## src/rtl/countdown_pkg.sv

```systemverilog
// Shared definitions for the multi-channel countdown timer: channel state
// encoding and prescaler sizing helper.
package countdown_pkg;

    localparam logic [1:0] CD_ENC_IDLE  = 2'd0;
    localparam logic [1:0] CD_ENC_RUN   = 2'd1;
    localparam logic [1:0] CD_ENC_PAUSE = 2'd2;
    localparam logic [1:0] CD_ENC_DONE  = 2'd3;

    typedef enum logic [1:0] {
        IDLE  = CD_ENC_IDLE,
        RUN   = CD_ENC_RUN,
        PAUSE = CD_ENC_PAUSE,
        DONE  = CD_ENC_DONE
    } cd_state_t;

    // Prescaler counts 0..div-1; keep at least one bit for the smallest divider.
    function automatic int pre_width(input int div);
        int w;
        w = $clog2(div);
        return (w < 1) ? 1 : w;
    endfunction

endpackage

```

## src/rtl/countdown_channel.sv

```systemverilog
// One countdown channel: FSM, private prescaler, count and reload register.
// Auto-reload is built only when COUNTDOWN_AUTORELOAD_EN is defined.
module countdown_channel
    import countdown_pkg::*;
#(
    parameter int SEC_W    = 17,
    parameter int TICK_DIV = 100_000_000
) (
    input  logic             clk,
    input  logic             rst,
    input  logic             load,
    input  logic [SEC_W-1:0] tar_sec,
    input  logic             run,
    input  logic             pause,
    input  logic             clear,
    input  logic             ack,
    input  logic             mode,
    output logic [SEC_W-1:0] seconds,
    output logic             busy,
    output logic             done,
    output logic             expire
);

    localparam int               PRE_W    = pre_width(TICK_DIV);
    localparam logic [PRE_W-1:0] PRE_LAST = PRE_W'(TICK_DIV - 1);
    localparam logic [PRE_W-1:0] PRE_ONE  = PRE_W'(1);
    localparam logic [SEC_W-1:0] SEC_ONE  = SEC_W'(1);

    cd_state_t        state;
    logic [PRE_W-1:0] pre;
    logic [SEC_W-1:0] reload;

    wire start_req = run && !pause;
    wire pause_req = pause && !run;

`ifndef COUNTDOWN_AUTORELOAD_EN
    // Without auto-reload the mode input and reload value are never consulted.
    logic unused_cfg;
    assign unused_cfg = ^{mode, reload};
`endif

    always_ff @(posedge clk) begin
        if (rst) begin
            state   <= IDLE;
            seconds <= '0;
            reload  <= '0;
            pre     <= '0;
            busy    <= 1'b0;
            done    <= 1'b0;
            expire  <= 1'b0;
        end else begin
            expire <= 1'b0;
            if (clear) begin
                state   <= IDLE;
                seconds <= '0;
                pre     <= '0;
                busy    <= 1'b0;
                done    <= 1'b0;
            end else if (load) begin
                state   <= IDLE;
                seconds <= tar_sec;
                reload  <= tar_sec;
                pre     <= '0;
                busy    <= 1'b0;
                done    <= 1'b0;
            end else if (ack && state == DONE) begin
                state <= IDLE;
                done  <= 1'b0;
            end else begin
                case (state)
                    IDLE: begin
                        if (start_req && seconds != '0) begin
                            state <= RUN;
                            busy  <= 1'b1;
                            pre   <= '0;
                        end
                    end
                    // Resume keeps pre so the partial unit is not lost.
                    PAUSE: begin
                        if (start_req && seconds != '0) begin
                            state <= RUN;
                            busy  <= 1'b1;
                        end
                    end
                    RUN: begin
                        if (pause_req) begin
                            state <= PAUSE;
                            busy  <= 1'b0;
                        end else if (pre == PRE_LAST) begin
                            pre <= '0;
                            if (seconds == SEC_ONE) begin
                                expire <= 1'b1;
`ifdef COUNTDOWN_AUTORELOAD_EN
                                if (mode && reload != '0) begin
                                    seconds <= reload;
                                end else begin
                                    seconds <= '0;
                                    state   <= DONE;
                                    busy    <= 1'b0;
                                    done    <= 1'b1;
                                end
`else
                                seconds <= '0;
                                state   <= DONE;
                                busy    <= 1'b0;
                                done    <= 1'b1;
`endif
                            end else if (seconds != '0) begin
                                seconds <= seconds - SEC_ONE;
                            end
                        end else begin
                            pre <= pre + PRE_ONE;
                        end
                    end
                    default: begin
                    end
                endcase
            end
        end
    end

endmodule

```

## src/rtl/countdown_multi.sv

```systemverilog
// CHANNELS independent countdown timers sharing only the clock; buzzer is the
// OR of all sticky done flags. Optional auto-reload: COUNTDOWN_AUTORELOAD_EN.
module countdown_multi
    import countdown_pkg::*;
#(
    parameter int CHANNELS = 4,
    parameter int SEC_W    = 17,
    parameter int TICK_DIV = 100_000_000
) (
    input  logic                      clk,
    input  logic                      rst,
    input  logic [CHANNELS-1:0]       load,
    input  logic [CHANNELS*SEC_W-1:0] tar_sec,
    input  logic [CHANNELS-1:0]       run,
    input  logic [CHANNELS-1:0]       pause,
    input  logic [CHANNELS-1:0]       clear,
    input  logic [CHANNELS-1:0]       ack,
    input  logic [CHANNELS-1:0]       mode,
    output logic [CHANNELS*SEC_W-1:0] seconds,
    output logic [CHANNELS-1:0]       busy,
    output logic [CHANNELS-1:0]       done,
    output logic [CHANNELS-1:0]       expire,
    output logic                      buzzer
);

    for (genvar i = 0; i < CHANNELS; i++) begin : g_ch
        countdown_channel #(
            .SEC_W    (SEC_W),
            .TICK_DIV (TICK_DIV)
        ) u_ch (
            .clk     (clk),
            .rst     (rst),
            .load    (load[i]),
            .tar_sec (tar_sec[i*SEC_W +: SEC_W]),
            .run     (run[i]),
            .pause   (pause[i]),
            .clear   (clear[i]),
            .ack     (ack[i]),
            .mode    (mode[i]),
            .seconds (seconds[i*SEC_W +: SEC_W]),
            .busy    (busy[i]),
            .done    (done[i]),
            .expire  (expire[i])
        );
    end

    assign buzzer = |done;

endmodule

```

## config.mk

```make
export PLATFORM = ihp-sg13g2
export DESIGN_NAME = countdown_multi
export DESIGN_NICKNAME = d
export VERILOG_FILES = /design/src/rtl/countdown_pkg.sv /design/src/rtl/countdown_channel.sv /design/src/rtl/countdown_multi.sv
export SDC_FILE = /design/constraint.sdc
export NUM_CORES = 1
export LEC_CHECK = 0
export ABC_AREA = 0
export CAP_MARGIN = 10
export CORE_MARGIN = 20
export CORE_UTILIZATION = 64
export CTS_BUF_LIST = sg13g2_buf_4
export DETAILED_ROUTE_END_ITERATION = 6
export DONT_BUFFER_PORTS = 1
export PLACE_DENSITY = 0.92
export SKIP_CTS_REPAIR_TIMING = 1
export SYNTH_ARGS = -nofsm -noshare
export SYNTH_HDL_FRONTEND = slang
export SYNTH_HIERARCHICAL = 1
export SYNTH_SLANG_ARGS = --single-unit
```

## constraint.sdc

```tcl
create_clock -name clk -period 1.9 [get_ports clk]
set_input_delay 0.095 -clock clk [delete_from_list [all_inputs] [get_ports clk]]
set_output_delay 0.095 -clock clk [all_outputs]
set_load 0.005 [all_outputs]
```

## ihp-sg13g2_excerpts/config.mk

```make
# From ihp-sg13g2/config.mk (excerpt)
# The design's config.mk overrides what is set with ?=.
export DONT_USE_CELLS += \
sg13g2_lgcp_1 \
sg13g2_sighold \
sg13g2_slgcp_1 \
sg13g2_dfrbp_2
export CORE_MARGIN ?= 17.5
export PLACE_DENSITY ?= 0.65
export MIN_ROUTING_LAYER    ?= Metal2
export MAX_ROUTING_LAYER    ?= Metal5
```

## ihp-sg13g2_excerpts/tech.lef

```lef
# From ihp-sg13g2/lef/sg13g2_tech.lef (excerpt)
LAYER Metal1
  TYPE ROUTING ;
  DIRECTION HORIZONTAL ;
  PITCH 0.42 ;
  WIDTH 0.16 ;
END Metal1
LAYER Metal2
  TYPE ROUTING ;
  DIRECTION VERTICAL ;
  PITCH 0.48 ;
  WIDTH 0.20 ;
END Metal2
LAYER Metal3
  TYPE ROUTING ;
  DIRECTION HORIZONTAL ;
  PITCH 0.42 ;
  WIDTH 0.20 ;
END Metal3
LAYER Metal4
  TYPE ROUTING ;
  DIRECTION VERTICAL ;
  PITCH 0.48 ;
  WIDTH 0.20 ;
END Metal4
LAYER Metal5
  TYPE ROUTING ;
  DIRECTION HORIZONTAL ;
  PITCH 0.42 ;
  WIDTH 0.20 ;
END Metal5
# From ihp-sg13g2/lef/sg13g2_stdcell.lef (excerpt)
SITE CoreSite
  CLASS CORE ;
  SIZE 0.48 BY 3.78 ;
END CoreSite
```

## ihp-sg13g2_excerpts/setRC.tcl

```tcl
# From ihp-sg13g2/setRC.tcl (excerpt)
# Resistance in kohm and capacitance in pF, per um of wire. Final timing uses extracted values instead.
set_layer_rc -layer Metal2 -resistance 2.53519E-03 -capacitance 1.69121E-04
set_layer_rc -layer Metal3 -resistance 1.54329E-03 -capacitance 1.82832E-04
set_layer_rc -layer Metal4 -resistance 6.31424E-04 -capacitance 1.66454E-04
set_layer_rc -layer Metal5 -resistance 6.84051E-04 -capacitance 8.57431E-05
set_wire_rc -signal -resistance 2.07259E-03 -capacitance 1.73072E-04
set_wire_rc -clock -resistance 2.48603E-03 -capacitance 1.44812E-04
```

## ihp-sg13g2_excerpts/cells.lib

```liberty
/* An excerpt, not the whole library; the values are those that the flow read. It holds, for a
   selection of cell families, the type with the most instances after synthesis (run 1). It also
   covers part of the worst setup path after synthesis (run 1). Some of that path's arcs have their
   delay table, with only the index points near the path's slews and loads. The other tables are
   samples, cut to their first index points. Other cells, attributes and tables are omitted. */
/* ihp-sg13g2/lib/sg13g2_stdcell_typ_1p20V_25C.lib */
library (sg13g2_stdcell_typ_1p20V_25C) {
  delay_model : table_lookup;
  capacitive_load_unit (1,pf);
  leakage_power_unit : "1pW";
  time_unit : "1ns";
  voltage_unit : "1V";
  nom_temperature : 25;
  nom_voltage : 1.2;
  operating_conditions (sg13g2_stdcell_typ_1p20V_25C) {
    process : 1;
    temperature : 25;
    voltage : 1.2;
  }
  power_lut_template (POWER_7x7ds1) {
    variable_1 : input_transition_time;
    variable_2 : total_output_net_capacitance;
  }
  lu_table_template (TIMING_DELAY_7x7ds1) {
    variable_1 : input_net_transition;
    variable_2 : total_output_net_capacitance;
  }
  power_lut_template (passive_POWER_7x1ds1) {
    variable_1 : input_transition_time;
  }
  cell (sg13g2_a21oi_1) {
    area : 9.072;
    cell_leakage_power : 114.477;
    pin (Y) {
      direction : "output";
      function : "!((A1*A2)+B1)";
      timing () {
        related_pin : "A2";
        timing_sense : negative_unate;
        timing_type : combinational;
        cell_rise (TIMING_DELAY_7x7ds1) {
          index_1 ("0.0186, 0.0966, 0.174");
          index_2 ("0.001, 0.0234");
          values ( \
            "0.0549455, 0.186451", \
            "0.0831245, 0.219637", \
            "0.100136, 0.247476" \
          );
        }
      }
    }
    pin (A1) {
      direction : "input";
      capacitance : 0.00301392;
    }
    pin (A2) {
      direction : "input";
      capacitance : 0.00304949;
    }
    pin (B1) {
      direction : "input";
      capacitance : 0.00287829;
    }
  }
  cell (sg13g2_and4_1) {
    area : 14.5152;
    pin (X) {
      direction : "output";
      function : "(A*B*C*D)";
      timing () {
        related_pin : "B";
        timing_sense : positive_unate;
        timing_type : combinational;
        cell_rise (TIMING_DELAY_7x7ds1) {
          index_1 ("0.0186, 0.0966, 0.174");
          index_2 ("0.001, 0.0234, 0.039");
          values ( \
            "0.127583, 0.210797, 0.255763", \
            "0.157046, 0.240545, 0.285983", \
            "0.18056, 0.26552, 0.311143" \
          );
        }
      }
    }
    pin (A) {
      direction : "input";
      capacitance : 0.00236977;
    }
    pin (B) {
      direction : "input";
      capacitance : 0.00249579;
    }
    pin (C) {
      direction : "input";
      capacitance : 0.00249119;
    }
    pin (D) {
      direction : "input";
      capacitance : 0.00249915;
    }
  }
  cell (sg13g2_buf_2) {
    area : 9.072;
    pin (X) {
      direction : "output";
      function : "A";
      timing () {
        related_pin : "A";
        timing_sense : positive_unate;
        timing_type : combinational;
        cell_rise (TIMING_DELAY_7x7ds1) {
          index_1 ("0.0186, 0.0966, 0.174");
          index_2 ("0.001, 0.0468");
          values ( \
            "0.0560683, 0.126202", \
            "0.0935084, 0.164723", \
            "0.117733, 0.190429" \
          );
        }
      }
    }
    pin (A) {
      direction : "input";
      capacitance : 0.00261926;
    }
  }
  cell (sg13g2_dfrbpq_1) {
    area : 48.9888;
    cell_leakage_power : 510.516;
    pin (Q) {
      direction : "output";
      function : "IQ";
    }
    pin (CLK) {
      direction : "input";
      capacitance : 0.00276968;
      internal_power () {
        rise_power (passive_POWER_7x1ds1) {
          index_1 ("0.0186, 0.0966");
          values ( \
            "0.0110468, 0.0106605" \
          );
        }
      }
    }
    pin (D) {
      direction : "input";
      capacitance : 0.00141962;
    }
    pin (RESET_B) {
      direction : "input";
      capacitance : 0.00508666;
    }
    ff (IQ,IQN) {
      clear : "RESET_B'";
      clocked_on : "CLK";
      next_state : "D";
    }
  }
  cell (sg13g2_nand4_1) {
    area : 10.8864;
    pin (Y) {
      direction : "output";
      function : "!(A*B*C*D)";
      timing () {
        related_pin : "D";
        timing_sense : negative_unate;
        timing_type : combinational;
        cell_fall (TIMING_DELAY_7x7ds1) {
          index_1 ("0.0186, 0.0966");
          index_2 ("0.001, 0.0234");
          values ( \
            "0.0829563, 0.26089", \
            "0.108794, 0.289985" \
          );
        }
      }
    }
    pin (A) {
      direction : "input";
      capacitance : 0.00287103;
    }
    pin (B) {
      direction : "input";
      capacitance : 0.00301034;
    }
    pin (C) {
      direction : "input";
      capacitance : 0.00302907;
    }
    pin (D) {
      direction : "input";
      capacitance : 0.00299934;
    }
  }
  cell (sg13g2_nor2_1) {
    area : 7.2576;
    cell_leakage_power : 82.9235;
    pin (Y) {
      direction : "output";
      function : "!(A+B)";
    }
    pin (A) {
      direction : "input";
      capacitance : 0.00304068;
    }
    pin (B) {
      direction : "input";
      capacitance : 0.00291906;
    }
  }
  cell (sg13g2_o21ai_1) {
    area : 9.072;
    cell_leakage_power : 126.64;
    pin (Y) {
      direction : "output";
      function : "!((A1+A2)*B1)";
    }
    pin (A1) {
      direction : "input";
      capacitance : 0.00337155;
    }
    pin (A2) {
      direction : "input";
      capacitance : 0.0033406;
    }
    pin (B1) {
      direction : "input";
      capacitance : 0.00320963;
    }
  }
  cell (sg13g2_or3_1) {
    area : 12.7008;
    pin (X) {
      direction : "output";
      function : "(A+B+C)";
      timing () {
        related_pin : "C";
        timing_sense : positive_unate;
        timing_type : combinational;
        cell_fall (TIMING_DELAY_7x7ds1) {
          index_1 ("0.0966, 0.174, 0.3294");
          index_2 ("0.001, 0.0234, 0.039");
          values ( \
            "0.141305, 0.216676, 0.254781", \
            "0.164365, 0.241043, 0.27962", \
            "0.199386, 0.278259, 0.316905" \
          );
        }
      }
    }
    pin (A) {
      direction : "input";
      capacitance : 0.00259423;
    }
    pin (B) {
      direction : "input";
      capacitance : 0.00252763;
    }
    pin (C) {
      direction : "input";
      capacitance : 0.00240308;
    }
  }
  cell (sg13g2_xor2_1) {
    area : 14.5152;
    cell_leakage_power : 184.817;
    pin (X) {
      direction : "output";
      function : "(A^B)";
      internal_power () {
        related_pin : "B";
        rise_power (POWER_7x7ds1) {
          index_1 ("0.0186, 0.0966");
          index_2 ("0.001, 0.0234");
          values ( \
            "0.00742155, 0.00698425", \
            "0.00669373, 0.00663575" \
          );
        }
      }
    }
    pin (A) {
      direction : "input";
      capacitance : 0.00574527;
    }
    pin (B) {
      direction : "input";
      capacitance : 0.00513561;
    }
  }
}
```

### After elaboration in Yosys (flattened, before gate mapping)

Index checks and enable logic that the tools add are counted.
W data, S select, Z words.

| cells by class | value |
|---|---|
| eq/ne operators | 48 |
| $add $sub $neg | 8 |
| bitwise logic cells | 16 |
| multiplexer cells | 88 |
| reductions and logical operators | 93 |

Operators with widths:

| operator | count |
|---|---|
| $mux W17 | 28 |
| $mux W27 | 12 |
| $pmux W27 S2 | 4 |
| $add A27 B1 Y27 const B | 4 |
| $eq A27 B27 Y1 const B | 4 |
| $eq A17 B1 Y1 const B | 4 |
| $reduce_bool A17 Y1 | 4 |
| $sub A17 B1 Y17 const B | 4 |
| $reduce_and A4 Y1 | 12 |
| $reduce_and A5 Y1 | 8 |
| $mux W2 | 16 |
| $reduce_bool A2 Y1 | 16 |
| $reduce_or A7 Y1 | 4 |
| $ne A2 B2 Y1 const B | 12 |
| $ne A3 B1 Y1 const B | 8 |
| $mux W1 | 20 |
| $reduce_or A4 Y1 | 5 |
| $eq A2 B2 Y1 const B | 8 |
| $logic_and A1 B1 Y1 | 16 |
| $ne A2 B1 Y1 const B | 8 |
| $not A1 Y1 | 16 |
| $pmux W2 S2 | 4 |
| $reduce_or A2 Y1 | 8 |
| $reduce_bool A3 Y1 | 4 |
| 5 further kinds | 24 |

| storage, ports and cells | value |
|---|---|
| register bits | 196 |
| output and inout port bits | 81 |
| word-level logic and storage cells | 277 |
| bits of input ports | 94 |

### Depth between registers and ports, before layout

Gate-level depths: netlist (run 1).

| logic depth | value |
|---|---|
| word-level depth | 8 |
| gate-level depth with buffers | 9 |
| mapped depth without buffers | 6 |

### Cells and area by module

Netlist (run 1), hierarchy kept.

Modules (own cells, without submodules):

| module | area each (sq um) | instances | cells an instance | seq. area each (sq um) |
|---|---|---|---|---|
| countdown_channel (g_ch[0].u_ch ...) | 5,082.1 | 3 | 318 | 2,400.5 |
| countdown_channel (g_ch[3].u_ch) | 5,682.6 | 1 | 352 | 2,400.5 |
| countdown_multi | 14.5 | 1 | 1 | 0.0 |

### Worst setup path before layout (run 1)

No wires, ideal clock.

| timing path | value |
|---|---|
| kind | reg-to-reg |
| start point | reg g_ch[0].u_ch.pre[1] |
| end point | reg g_ch[0].u_ch.pre[18] |
| setup time | 0.124 ns |
| clock period less this slack | 1.390 ns |
| data required time | 1.776 ns |
| stages on the path, launching flop included | 9 |
| data arrival time | 1.267 ns |
| path slack | 0.510 ns |
| path buffers | 2 |
| path through | dfrbpq_1 -> and4_1 -> buf_2 -> nand4_1 -> a221oi_1 -> buf_2 -> nand4_1 -> or3_1 -> a21oi_1 |

| on the way | value |
|---|---|
| word-level cells in the longest chain between the ends | 4 |

Ends and longest elaborated chain:

| element | line | text |
|---|---|---|
| from (decl) | countdown_channel.sv:30 | `logic [PRE_W-1:0] pre;` |
| from (signal assigned) | countdown_channel.sv:112 | `pre <= pre + PRE_ONE;` |
| $add A27 B1 Y27 or $eq A27 B27 Y1 (tied branches) | countdown_channel.sv:112, countdown_channel.sv:89 |  |
| $mux W27 * | countdown_channel.sv:89 | `end else if (pre == PRE_LAST) begin` |
| $mux W27 * | countdown_channel.sv:86 | `if (pause_req) begin` |
| $pmux W27 S2 * | countdown_channel.sv:70 | `case (state)` |

Every way passes the cells marked *; elsewhere a longest branch is shown, timed or not. The select of a mux whose other input is x is not followed.
A chain may end at the register's enable or synchronous reset.

### Worst setup path after layout (run 1)

| timing path | value |
|---|---|
| start point | reg g_ch[2].u_ch.state[0] |
| end point | reg g_ch[2].u_ch.seconds[16] |

| on the way | value |
|---|---|
| word-level cells in the longest chain between the ends | 4 |

Ends and longest elaborated chain:

| element | line | text |
|---|---|---|
| from (decl) | countdown_channel.sv:29 | `cd_state_t state;` |
| from (signal assigned) | countdown_channel.sv:44 | `state <= IDLE;` |
| from (signal assigned) | countdown_channel.sv:54 | `state <= IDLE;` |
| from (signal assigned) | countdown_channel.sv:60 | `state <= IDLE;` |
| $eq A2 B2 Y1 | countdown_channel.sv:66 | `end else if (ack && state == DONE) begin` |
| $logic_and A1 B1 Y1 | countdown_channel.sv:66 |  |
| $ne A2 B2 Y1 (no source line) | n/a |  |
| $reduce_and A5 Y1 (no source line) * | n/a |  |
| to (signal assigned) | countdown_channel.sv:61 | `seconds <= tar_sec;` |
| to (signal assigned) | countdown_channel.sv:109 | `seconds <= seconds - SEC_ONE;` |
| to (decl) | countdown_channel.sv:18 | `output logic [SEC_W-1:0] seconds,` |

Every way passes the cells marked *; elsewhere a longest branch is shown, timed or not.

### Use of the excerpt's cells after synthesis (run 1)

Instances and area:

| library cell | count | area (sq um) |
|---|---|---|
| dfrbpq_1 | 196 | 9,601.8 |
| nor2_1 | 146 | 1,059.6 |
| o21ai_1 | 109 | 988.8 |
| xor2_1 | 101 | 1,466.0 |
| a21oi_1 | 88 | 798.3 |
| nand4_1 | 70 | 762.0 |
| and4_1 | 21 | 304.8 |
| buf_2 | 15 | 136.1 |
| or3_1 | 3 | 38.1 |
| other types (27) | 558 | 5,787.7 |
| total | 1,307 | 20,943.4 |

### Worst setup path after synthesis (run 1), arc by arc

No wires, ideal clock.

| launch | value |
|---|---|
| kind | reg-to-reg |
| launch clock arrival | 0.0000 ns |

Arcs:

| library cell | arc | edges | slew at the input (ns) | fanout | load (pF) | arc delay (ns) |
|---|---|---|---|---|---|---|
| dfrbpq_1 | CLK->Q | rise->rise | 0.0000 | 4 | 0.0146 | 0.1868 |
| and4_1 | B->X | rise->rise | 0.0692 | 1 | 0.0027 | 0.1529 |
| buf_2 | A->X | rise->rise | 0.0381 | 6 | 0.0183 | 0.0920 |
| nand4_1 | D->Y | rise->fall | 0.0492 | 3 | 0.0116 | 0.1776 |
| a221oi_1 | C1->Y | fall->rise | 0.1647 | 1 | 0.0027 | 0.1204 |
| buf_2 | A->X | rise->rise | 0.1047 | 7 | 0.0238 | 0.1315 |
| nand4_1 | D->Y | rise->fall | 0.0616 | 3 | 0.0105 | 0.1736 |
| or3_1 | C->X | fall->fall | 0.1632 | 1 | 0.0030 | 0.1680 |
| a21oi_1 | A2->Y | fall->rise | 0.0368 | 1 | 0.0014 | 0.0639 |

| end of the path | value |
|---|---|
| data arrival time | 1.2668 ns |
| data required time | 1.7765 ns |
| path slack | 0.5097 ns |

==> results of run 1 <==
==> cells by family after synthesis <==
kind of cell    Yosys count  share of synthesized area, %
xor+xnor                136                          9.43
compound gates          213                          9.53
mux                      11                         0.953
simple gates            651                          30.5
other cells               4                         0.139
buf+inv                  96                          3.63
flops                   196                          45.8
==> tightest hold or removal path: stages <==
cell and delay (ns):
nor2_1 0.06, nand2_1 0.14, a21oi_1 0.06
==> sequential cells by signal, indices dropped and copies added (netlist names) <==
| signal | cells |
|---|---|
| g_ch.u_ch/state | 8 |
| g_ch.u_ch/pre | 108 |
| g_ch.u_ch/expire | 4 |
| g_ch.u_ch/seconds | 68 |
| g_ch.u_ch/done | 4 |
| g_ch.u_ch/busy | 4 |
==> power by group through the flow <==
stage               logic (W)  registers (W)  clock network [W]
finish               0.000666        0.00570            0.00194
global route         0.000722        0.00570            0.00214
CTS                  0.000462        0.00570            0.00195
detailed placement   0.000459        0.00578                  0
global placement     0.000446        0.00577                  0
floorplan            0.000379        0.00575                  0
==> routing by layer <==
layer	up-vias	wire length (µm)	track usage, %
Metal5	-	44	0
Metal4	11	4690	0.336
Metal3	664	17000	14.6
Metal2	5089	24600	28.3
Metal1	5276	-	-
==> final cells by class <==
type / count / area share [%]
Clock buffer: 49 / 2.84
Clock inverter: 4 / 0.0870
Inverter: 43 / 0.935
Multi-Input combinational cell: 1011 / 42.2
Sequential cell: 196 / 38.4
Tie cell: 196 / 5.68
Timing Repair Buffer: 187 / 9.94
==> synthesized netlist by cell type, types with 8 or more instances <==
cell type	n	area share, %
dfrbpq_1	196	46
nor2_1	146	5.1
o21ai_1	109	4.7
xor2_1	101	7.0
a21oi_1	88	3.8
nand3_1	79	3.4
nand2_1	71	2.5
nand4_1	70	3.6
nor2_2	52	2.7
inv_1	43	1.1
nor2b_1	36	1.6
xnor2_1	35	2.4
nor3_1	34	1.5
and2_1	33	1.4
buf_1	26	0.90
nor4_2	25	2.6
and4_1	21	1.5
or2_1	19	0.82
buf_2	15	0.65
or4_1	15	1.0
nand2b_1	12	0.52
mux2_1	11	0.95
nor4_1	10	0.52
buf_4	9	0.62
and3_1	8	0.49
nand3b_1	8	0.49
==> worst min-delay path by stage <==
stage	startpoint	to	slack [ns]	cells after the start
after floorplan	tar_sec[62]	g_ch[3].u_ch/seconds[11]	0.20	2
after global placement	tar_sec[33]	g_ch[1].u_ch/seconds[16]	0.21	2
after detailed placement	tar_sec[50]	g_ch[2].u_ch/seconds[16]	0.21	2
after CTS	tar_sec[50]	g_ch[2].u_ch/seconds[16]	-0.21	2
after global routing	rst	g_ch[2].u_ch/pre[4]	-0.01	3
final	rst	g_ch[2].u_ch/pre[4]	-0.02	3
==> per-stage QoR <==
stage	setup TNS, ns	area (µm²)
floorplan	0	22300
global placement	0	22300
detailed placement	0	22300
CTS	0	23000
global route	-0.0659	25000
finish	0	25000
==> reports/qor.csv, run 1 <==
metric,value,unit
status,"complete, but fails checks",
violations,"negative hold slack, max-fanout violations",
fillers,1224,
worst_hold_slack,-0.0163,ns
finalWorstSetupSlack,0.0565,ns
cts_tree,done,
fin_util,78.1,%
clockPowerShare,23.4,%
nNetsFinal,1778,
finalSetupViolations,0,
initial_utilization,65.3,%
worst_pin_slew,0.416,ns
p_int,0.00686,W
layout_common_cells,"196 x dfrbpq_1, 196 x tiehi, 146 x nor2_1",
grt_pass1_wl,60.9,mm
reg2reg_depth,7,
final_layout_size_suffix_gt1_share,8.36,%
die-area,0.0488,mm²
fin_crit,1.84,ns
cp-endpoint,g_ch[2].u_ch/seconds[16],
path_buf_inv,2,
netSwitchingPower,0.00145,W
hold_path_class,in2reg,
p_total,0.00831,W
seqPwrFrac,68.6,%
cts_sinks,196,
dr.pass1.iters,5,
final-seq-area,0.00960,mm²
fmax,542,MHz
fin_cells,1686,
yosys_register_bits,196,
cpPeakStageDelay,0.38,ns
report.final.slew_viol_count,0,
synth_warnings,7,
hold_viol,2,
p_sw_share,17.5,%
antenna_left,0,
ir_worst_vdd,8.38,mV
wl_per_cell,27.4,µm
r2r-start,g_ch[2].u_ch/state[0],
diodes,0,
end_kind,flop,
grt_max_degree,27,
ys.flop_type,dfrbpq_1,
gp_congestion,0.509,
synthCells,1307,
die_x,221,µm
n_tap_cell,0,
worstSkewPairLatency,0.41,ns
syn_area,0.0209,mm²
dp.cells,1510,
post-dp-hpwl,30.9,mm
h-tree-depth,5,
syn_to_final_growth,19.5,%
viasPerCell,6.55,
dr_total_vias,11040,
cp.depth,7,
synth_cell_types,36,
num_rows,47,
clockRootBuffer,buf_4,
drt_iter0_drc,800,
reg2reg_to,g_ch[2].u_ch/seconds[16],
finClkSkew,0.0238,ns
critPathTopFamily,simple AND/OR/NAND/NOR gates,
portBuffers,0,
numCtsBuffers,49,
pin_count,175,
r2r_slack,0.06,ns
clock_path_buffers,3,
worstPathMaxFanout,8,
crit_chain,nand2b_1 > or2_1 > or4_1 > buf_1 > o21ai_1 > a21oi_1 > dlygate4sd3_1,
path_class,reg2reg,
grt_overflow_total,0,
place_ws,0.249,ns
route.detailed.drc,0,
startpoint,g_ch[2].u_ch/state[0],
total_leakage_power,603,nW
worst_slew_margin_rel,83.4,%
fanout_violations,2,
pwr-share-comb,8.0,%
power.density,332,mW/mm²
grt_usage,10.4,%
worstPathArrival,2.13,ns
start_kind,flop,
die_y,221,µm
grt_pass1_vias,9452,
path_clk_slew,0.06,ns
synth.avg_cell_area,16.0,µm²
cap_violations,0,
core_area,0.0321,mm²
fin_crit_sh,97.0,%
slowest_stage,dlygate4sd3_1,
antenna_found_initial,0,
wl,46.3,mm
crit_required,2.19,ns
ys_seq_area_share,45.8,%
multi_input_area,0.0106,mm²
No activity file was read; power rests on OpenSTA's default activity.
==> inputs of run 2 (changes only) <==
CORE_UTILIZATION = 58   (was 64)
PLACE_DENSITY = 0.88   (was 0.92)
clock period = 1.6 ns   (was 1.9 ns; I/O delays follow)
==> run 2 against run 1 <==
The run still ends with negative hold slack, max-fanout violations unresolved. Design area is 3.6% higher. Clock skew is 0.0069 ns higher. First-iteration DRC count is 35% higher. Flip-flop and latch count stayed put. Critical path type unchanged.
==> reports/qor.csv, run 2 (synthesis gave the netlist of run 1 again) <==
metric,value,unit,change
path_clk_slew,0.06,ns,about the same
nNetsFinal,1860,,+4.6%
hold_path_class,in2reg,,
finalSetupViolations,0,,unchanged
largest-register,g_ch.u_ch/pre,,
cap_violations,0,,unchanged
worst_hold_slack,-0.169,ns,-0.152 ns
fillers,1462,,+19%
portBuffers,0,,unchanged
drt_iter0_drc,1083,,+35%
wl_per_cell,27.9,µm,+1.7%
fin_crit,1.59,ns,-0.257 ns
viasPerCell,6.41,,-2.1%
die_y,230,µm,+4.1%
antenna_found_initial,0,,unchanged
crit_required,1.88,ns,-0.31 ns
grt_pass1_wl,63.8,mm,+4.7%
rsz0062_at_grt,true,,
antenna_left,0,,unchanged
fanout_violations,1,,-1
largest_reg_flops,108,,unchanged
total_leakage_power,738,nW,+22%
status,"complete, but fails checks",,
route.detailed.drc,0,,unchanged
finalWorstSetupSlack,0.0132,ns,-0.0433 ns
worst_pin_slew,0.318,ns,-0.0978 ns
initial_utilization,59.6,%,-5.7 points
power.density,385,mW/mm²,+16%
fin_crit_sh,99.2,%,+2.1 points
grt_pass1_vias,9875,,+4.5%
end_kind,flop,,
n_tap_cell,0,,unchanged
grt_usage,10.1,%,-0.31 points
place_area,0.0227,mm²,+1.8%
fmax,630,MHz,+16%
finClkSkew,0.0307,ns,+0.00689 ns
ir_worst_vdd,6.72,mV,-20%
cts_tree,done,,
postLayoutCellArea,0.0259,mm²,+3.6%
num_rows,49,,+4.3%
final_layout_size_suffix_gt1_share,9.16,%,+0.80 points
worstPathMaxFanout,6,,-2
gp_congestion,0.518,,+1.8%
path_class,reg2reg,,
worst_slew_margin_rel,87.3,%,+3.9 points
clock_path_buffers,3,,unchanged
hold_viol,4,,+2
clockRootBuffer,buf_4,,
place_ws,0.0626,ns,-0.187 ns
die_x,230,µm,+4.1%
grt_max_degree,27,,unchanged
die-area,0.0529,mm²,+8.4%
h-tree-depth,5,,unchanged
pin_count,175,,unchanged
syn_to_final_growth,23.8,%,
grt_overflow_total,0,,unchanged
diodes,0,,unchanged
dr_total_vias,11336,,+2.7%
post-dp-hpwl,32.6,mm,+5.6%
wl,49.3,mm,+6.6%
numCtsBuffers,49,,unchanged
dr.pass1.iters,6,,+1
start_kind,flop,,
report.final.slew_viol_count,0,,unchanged
core_area,0.0351,mm²,+9.5%
violations,"negative hold slack, max-fanout violations",,
layout_common_cells,"196 x dfrbpq_1, 196 x tiehi, 146 x nor2_1",,
worstSkewPairLatency,0.42,ns,about the same
largestRegisters,"g_ch.u_ch/pre (108), g_ch.u_ch/seconds (68), g_ch.u_ch/state (8)",,
cts_sinks,196,,unchanged
worstPathArrival,1.86,ns,-0.27 ns
==> run 2: layout make-up <==
type / instances / area [µm²] / share of cell area [%]
clock buffer: 49 / 711 / 2.74
clock inverter: 4 / 21.8 / 0.0840
inverter: 43 / 234 / 0.903
multi-input combinational: 1011 / 10600 / 40.8
sequential: 196 / 9600 / 37.0
tie: 196 / 1420 / 5.49
timing repair buffer: 269 / 3350 / 12.9
==> run 2: path summary, 6_finish.rpt <==
check                       from                       end  slack [ns]  cells past startpoint
max reg2reg  g_ch[2].u_ch/pre[0]   g_ch[2].u_ch/seconds[3]        0.01                      7
max          g_ch[2].u_ch/pre[0]   g_ch[2].u_ch/seconds[3]        0.01                      7
min reg2reg    g_ch[2].u_ch/busy         g_ch[2].u_ch/busy        0.34                      2
min                      load[3]  g_ch[3].u_ch/seconds[12]       -0.17                      2
==> run 2: metrics by stage <==
stage	instances	util [%]	total power, W	setup TNS (ns)
floorplan	1499	-	0.00728	0
global placement	1559	64.6	0.00742	0
detailed placement	1559	64.6	0.00743	0
CTS	1612	66.7	0.00969	0
global route	1768	73.8	0.0103	-1.33
finish	1768	73.8	0.0100	0
==> run 2: report_power, final <==
group	switching (W)	internal [W]
sequential	0.0000633	0.00669
combinational	0.000501	0.000379
clock	0.00123	0.00113
total	0.00180	0.00820
==> run 2: routing by layer <==
| metal | GRT usage, % | up-vias | wire [µm] |
|---|---|---|---|
| Metal1 | - | 5448 | - |
| Metal2 | 26.9 | 5171 | 26300 |
| Metal3 | 14.2 | 694 | 17300 |
| Metal4 | 0.724 | 23 | 5510 |
| Metal5 | 0 | - | 130 |
==> run 2: critical path, stage by stage (launching register included) <==
cell and delay (ns):
dfrbpq_1 0.24, and4_1 0.24, nand4_1 0.13, buf_2 0.12, nor4_2 0.28, nand4_1 0.23
xor2_1 0.14, a21oi_1 0.09
==> inputs of run 3 (changes only) <==
CORE_ASPECT_RATIO = 1.2   (was not set)
==> run 3 against run 2 <==
Hold slack better by 0.19 ns. Largest cell class unchanged. Clock-buffer cell count is the same. Non-clock buffer count decreased by 10. Highest routed layer unchanged. Critical endpoint is now g_ch[1].u_ch/seconds[3]. Die area increased by 0.12%. Sequential power barely moved. The flow finishes with violations (max-fanout violations, negative setup slack). Critical path depth unchanged.
==> reports/qor.csv, run 3 (synthesis gave the netlist of run 1 again) <==
metric,value,unit,change
seqPwrFrac,68.1,%,+0.6 points
drt_iter0_drc,1064,,-1.8%
path_class,reg2reg,,
cpPeakStageDelay,0.25,ns,-0.03 ns
hold_viol,0,,-4
post-dp-hpwl,33.7,mm,+3.3%
end_kind,flop,,
slowest_stage,and4_2,,
violations,"max-fanout violations, negative setup slack",,
cts_tree,done,,
rsz0062_at_grt,true,,
p_int,0.00817,W,-0.32%
grt_max_degree,27,,unchanged
grt_pass1_wl,65.0,mm,+1.9%
initial_utilization,59.2,%,-0.43 points
hold_path_class,in2reg,,
pin_count,175,,unchanged
status,"complete, but fails checks",,
viasPerCell,6.39,,-0.31%
worstSkewPairLatency,0.41,ns,about the same
postLayoutCellArea,0.0257,mm²,-0.81%
fin_crit,1.60,ns,+0.0142 ns
clock_path_buffers,3,,unchanged
grt_usage,10.5,%,+0.36 points
path_common_cell,nand4_1,,
multi_input_area,0.0106,mm²,+0.27%
finClkSkew,0.0178,ns,-0.0129 ns
die-area,0.0530,mm²,+0.12%
tns,-0.00101,ns,-0.00101 ns
total_leakage_power,756,nW,+2.4%
syn_to_final_growth,22.8,%,
die_x,213,µm,-7.2%
place_ws,0.0753,ns,+0.0126 ns
report.final.slew_viol_count,0,,unchanged
fmax,625,MHz,-0.89%
largest-register,g_ch.u_ch/pre,,
antenna_left,0,,unchanged
portBuffers,0,,unchanged
fin_util,72.7,%,-1.1 points
pwr-share-comb,8.6,%,-0.2 points
wl,48.3,mm,-2.1%
p_sw_share,17.6,%,-0.37 points
final-seq-area,0.00961,mm²,+0.11%
crit_required,1.87,ns,about the same
netSwitchingPower,0.00175,W,-2.8%
worstPathArrival,1.87,ns,about the same
n_tap_cell,0,,unchanged
start_kind,flop,,
place_area,0.0227,mm²,about the same
dr.pass1.iters,5,,-1
numCtsBuffers,49,,unchanged
nNetsFinal,1850,,-0.54%
critPathTopFamily,simple AND/OR/NAND/NOR gates,,
cts_sinks,196,,unchanged
largest_reg_flops,108,,unchanged
clockPowerShare,23.3,%,-0.3 points
fanout_violations,2,,+1
route.detailed.drc,0,,unchanged
clockRootBuffer,buf_4,,
fillers,1523,,+4.2%
worst_slew_margin_rel,82.9,%,-4.4 points
grt_overflow_total,0,,unchanged
cap_violations,0,,unchanged
antenna_found_initial,0,,unchanged
fin_crit_sh,100,%,+0.89 points
num_rows,54,,+10%
final_common_cell,tiehi,,
wl_per_cell,27.3,µm,-2.1%
finalWorstSetupSlack,-0.00101,ns,-0.0142 ns
finalSetupViolations,1,,+1
grt_pass1_vias,9694,,-1.8%
r2r_slack,-0.001,ns,about the same
largestRegisters,"g_ch.u_ch/pre (108), g_ch.u_ch/seconds (68), g_ch.u_ch/state (8)",,
dr_total_vias,11295,,-0.36%
gp_congestion,0.504,,-2.8%
ir_worst_vdd,4.16,mV,-38%
path_clk_slew,0.05,ns,about the same
worst_pin_slew,0.429,ns,+0.111 ns
crit_chain,and4_2 > nand4_1 > buf_1 > nor4_2 > nand4_1 > xor2_1 > a21oi_1,,
core_area,0.0354,mm²,+0.72%
power.density,386,mW/mm²,about the same
worstPathMaxFanout,6,,unchanged
final_layout_size_suffix_gt1_share,9.61,%,+0.45 points
die_y,248,µm,+7.9%
layout_common_cells,"196 x tiehi, 190 x dfrbpq_1, 146 x nor2_1",,
path_buf_inv,1,,unchanged
h-tree-depth,5,,unchanged
-- run 3: final timing paths --
kind	startpoint	to	depth (start not counted)
worst min-delay path	pause[0]	g_ch[0].u_ch/expire	4
worst max-delay path	g_ch[1].u_ch/pre[2]	g_ch[1].u_ch/seconds[3]	7
worst max register to register	g_ch[1].u_ch/pre[2]	g_ch[1].u_ch/seconds[3]	7
worst min register to register	g_ch[0].u_ch/busy	g_ch[0].u_ch/busy	2
-- run 3: layout make-up --
cell class	count	area share (%)
diodes	9	0.190
flip-flops and latches	196	37.4
clock buffers	49	2.77
multi-input cells	1011	41.3
inverters	43	0.910
tie cells	196	5.53
repair buffers	259	11.9
clock inverters	4	0.0847
-- run 3: power groups by stage --
stage	logic [W]	clock network [W]	registers (W)
3_5_place_dp	0.000594	0	0.00684
3_3_place_gp	0.000577	0	0.00684
2_1_floorplan	0.000450	0	0.00683
6_report	0.000855	0.00231	0.00675
5_1_grt	0.000927	0.00255	0.00675
4_1_cts	0.000600	0.00232	0.00675
-- run 3: routing by layer --
metal / part of all wire, % / global-route usage [%] / wire length, µm
Metal2: 56 / 29.5 / 26800
Metal3: 35 / 13.8 / 17000
Metal4: 9.2 / 0.266 / 4440
Metal5: 0.050 / 0 / 24
-- run 3: worst reg2reg max path, delay by kind of cell, from the launching register on --
family	cells	stage delay (ns)
DFF	1	0.22
AOI/OAI and AO/OA	1	0.11
buffers and inverters	1	0.13
and+or+nand+nor	4	0.88
xor gates and xnor gates	1	0.13
-- run 3: metrics by stage --
stage / hold WS [ns] / std cells / total power (W)
floorplan: 0.183 / 1499 / 0.00728
global placement: 0.188 / 1558 / 0.00741
detailed placement: 0.193 / 1558 / 0.00743
CTS: -0.238 / 1611 / 0.00967
global route: 0.0104 / 1758 / 0.0102
finish: 0.0256 / 1767 / 0.00992
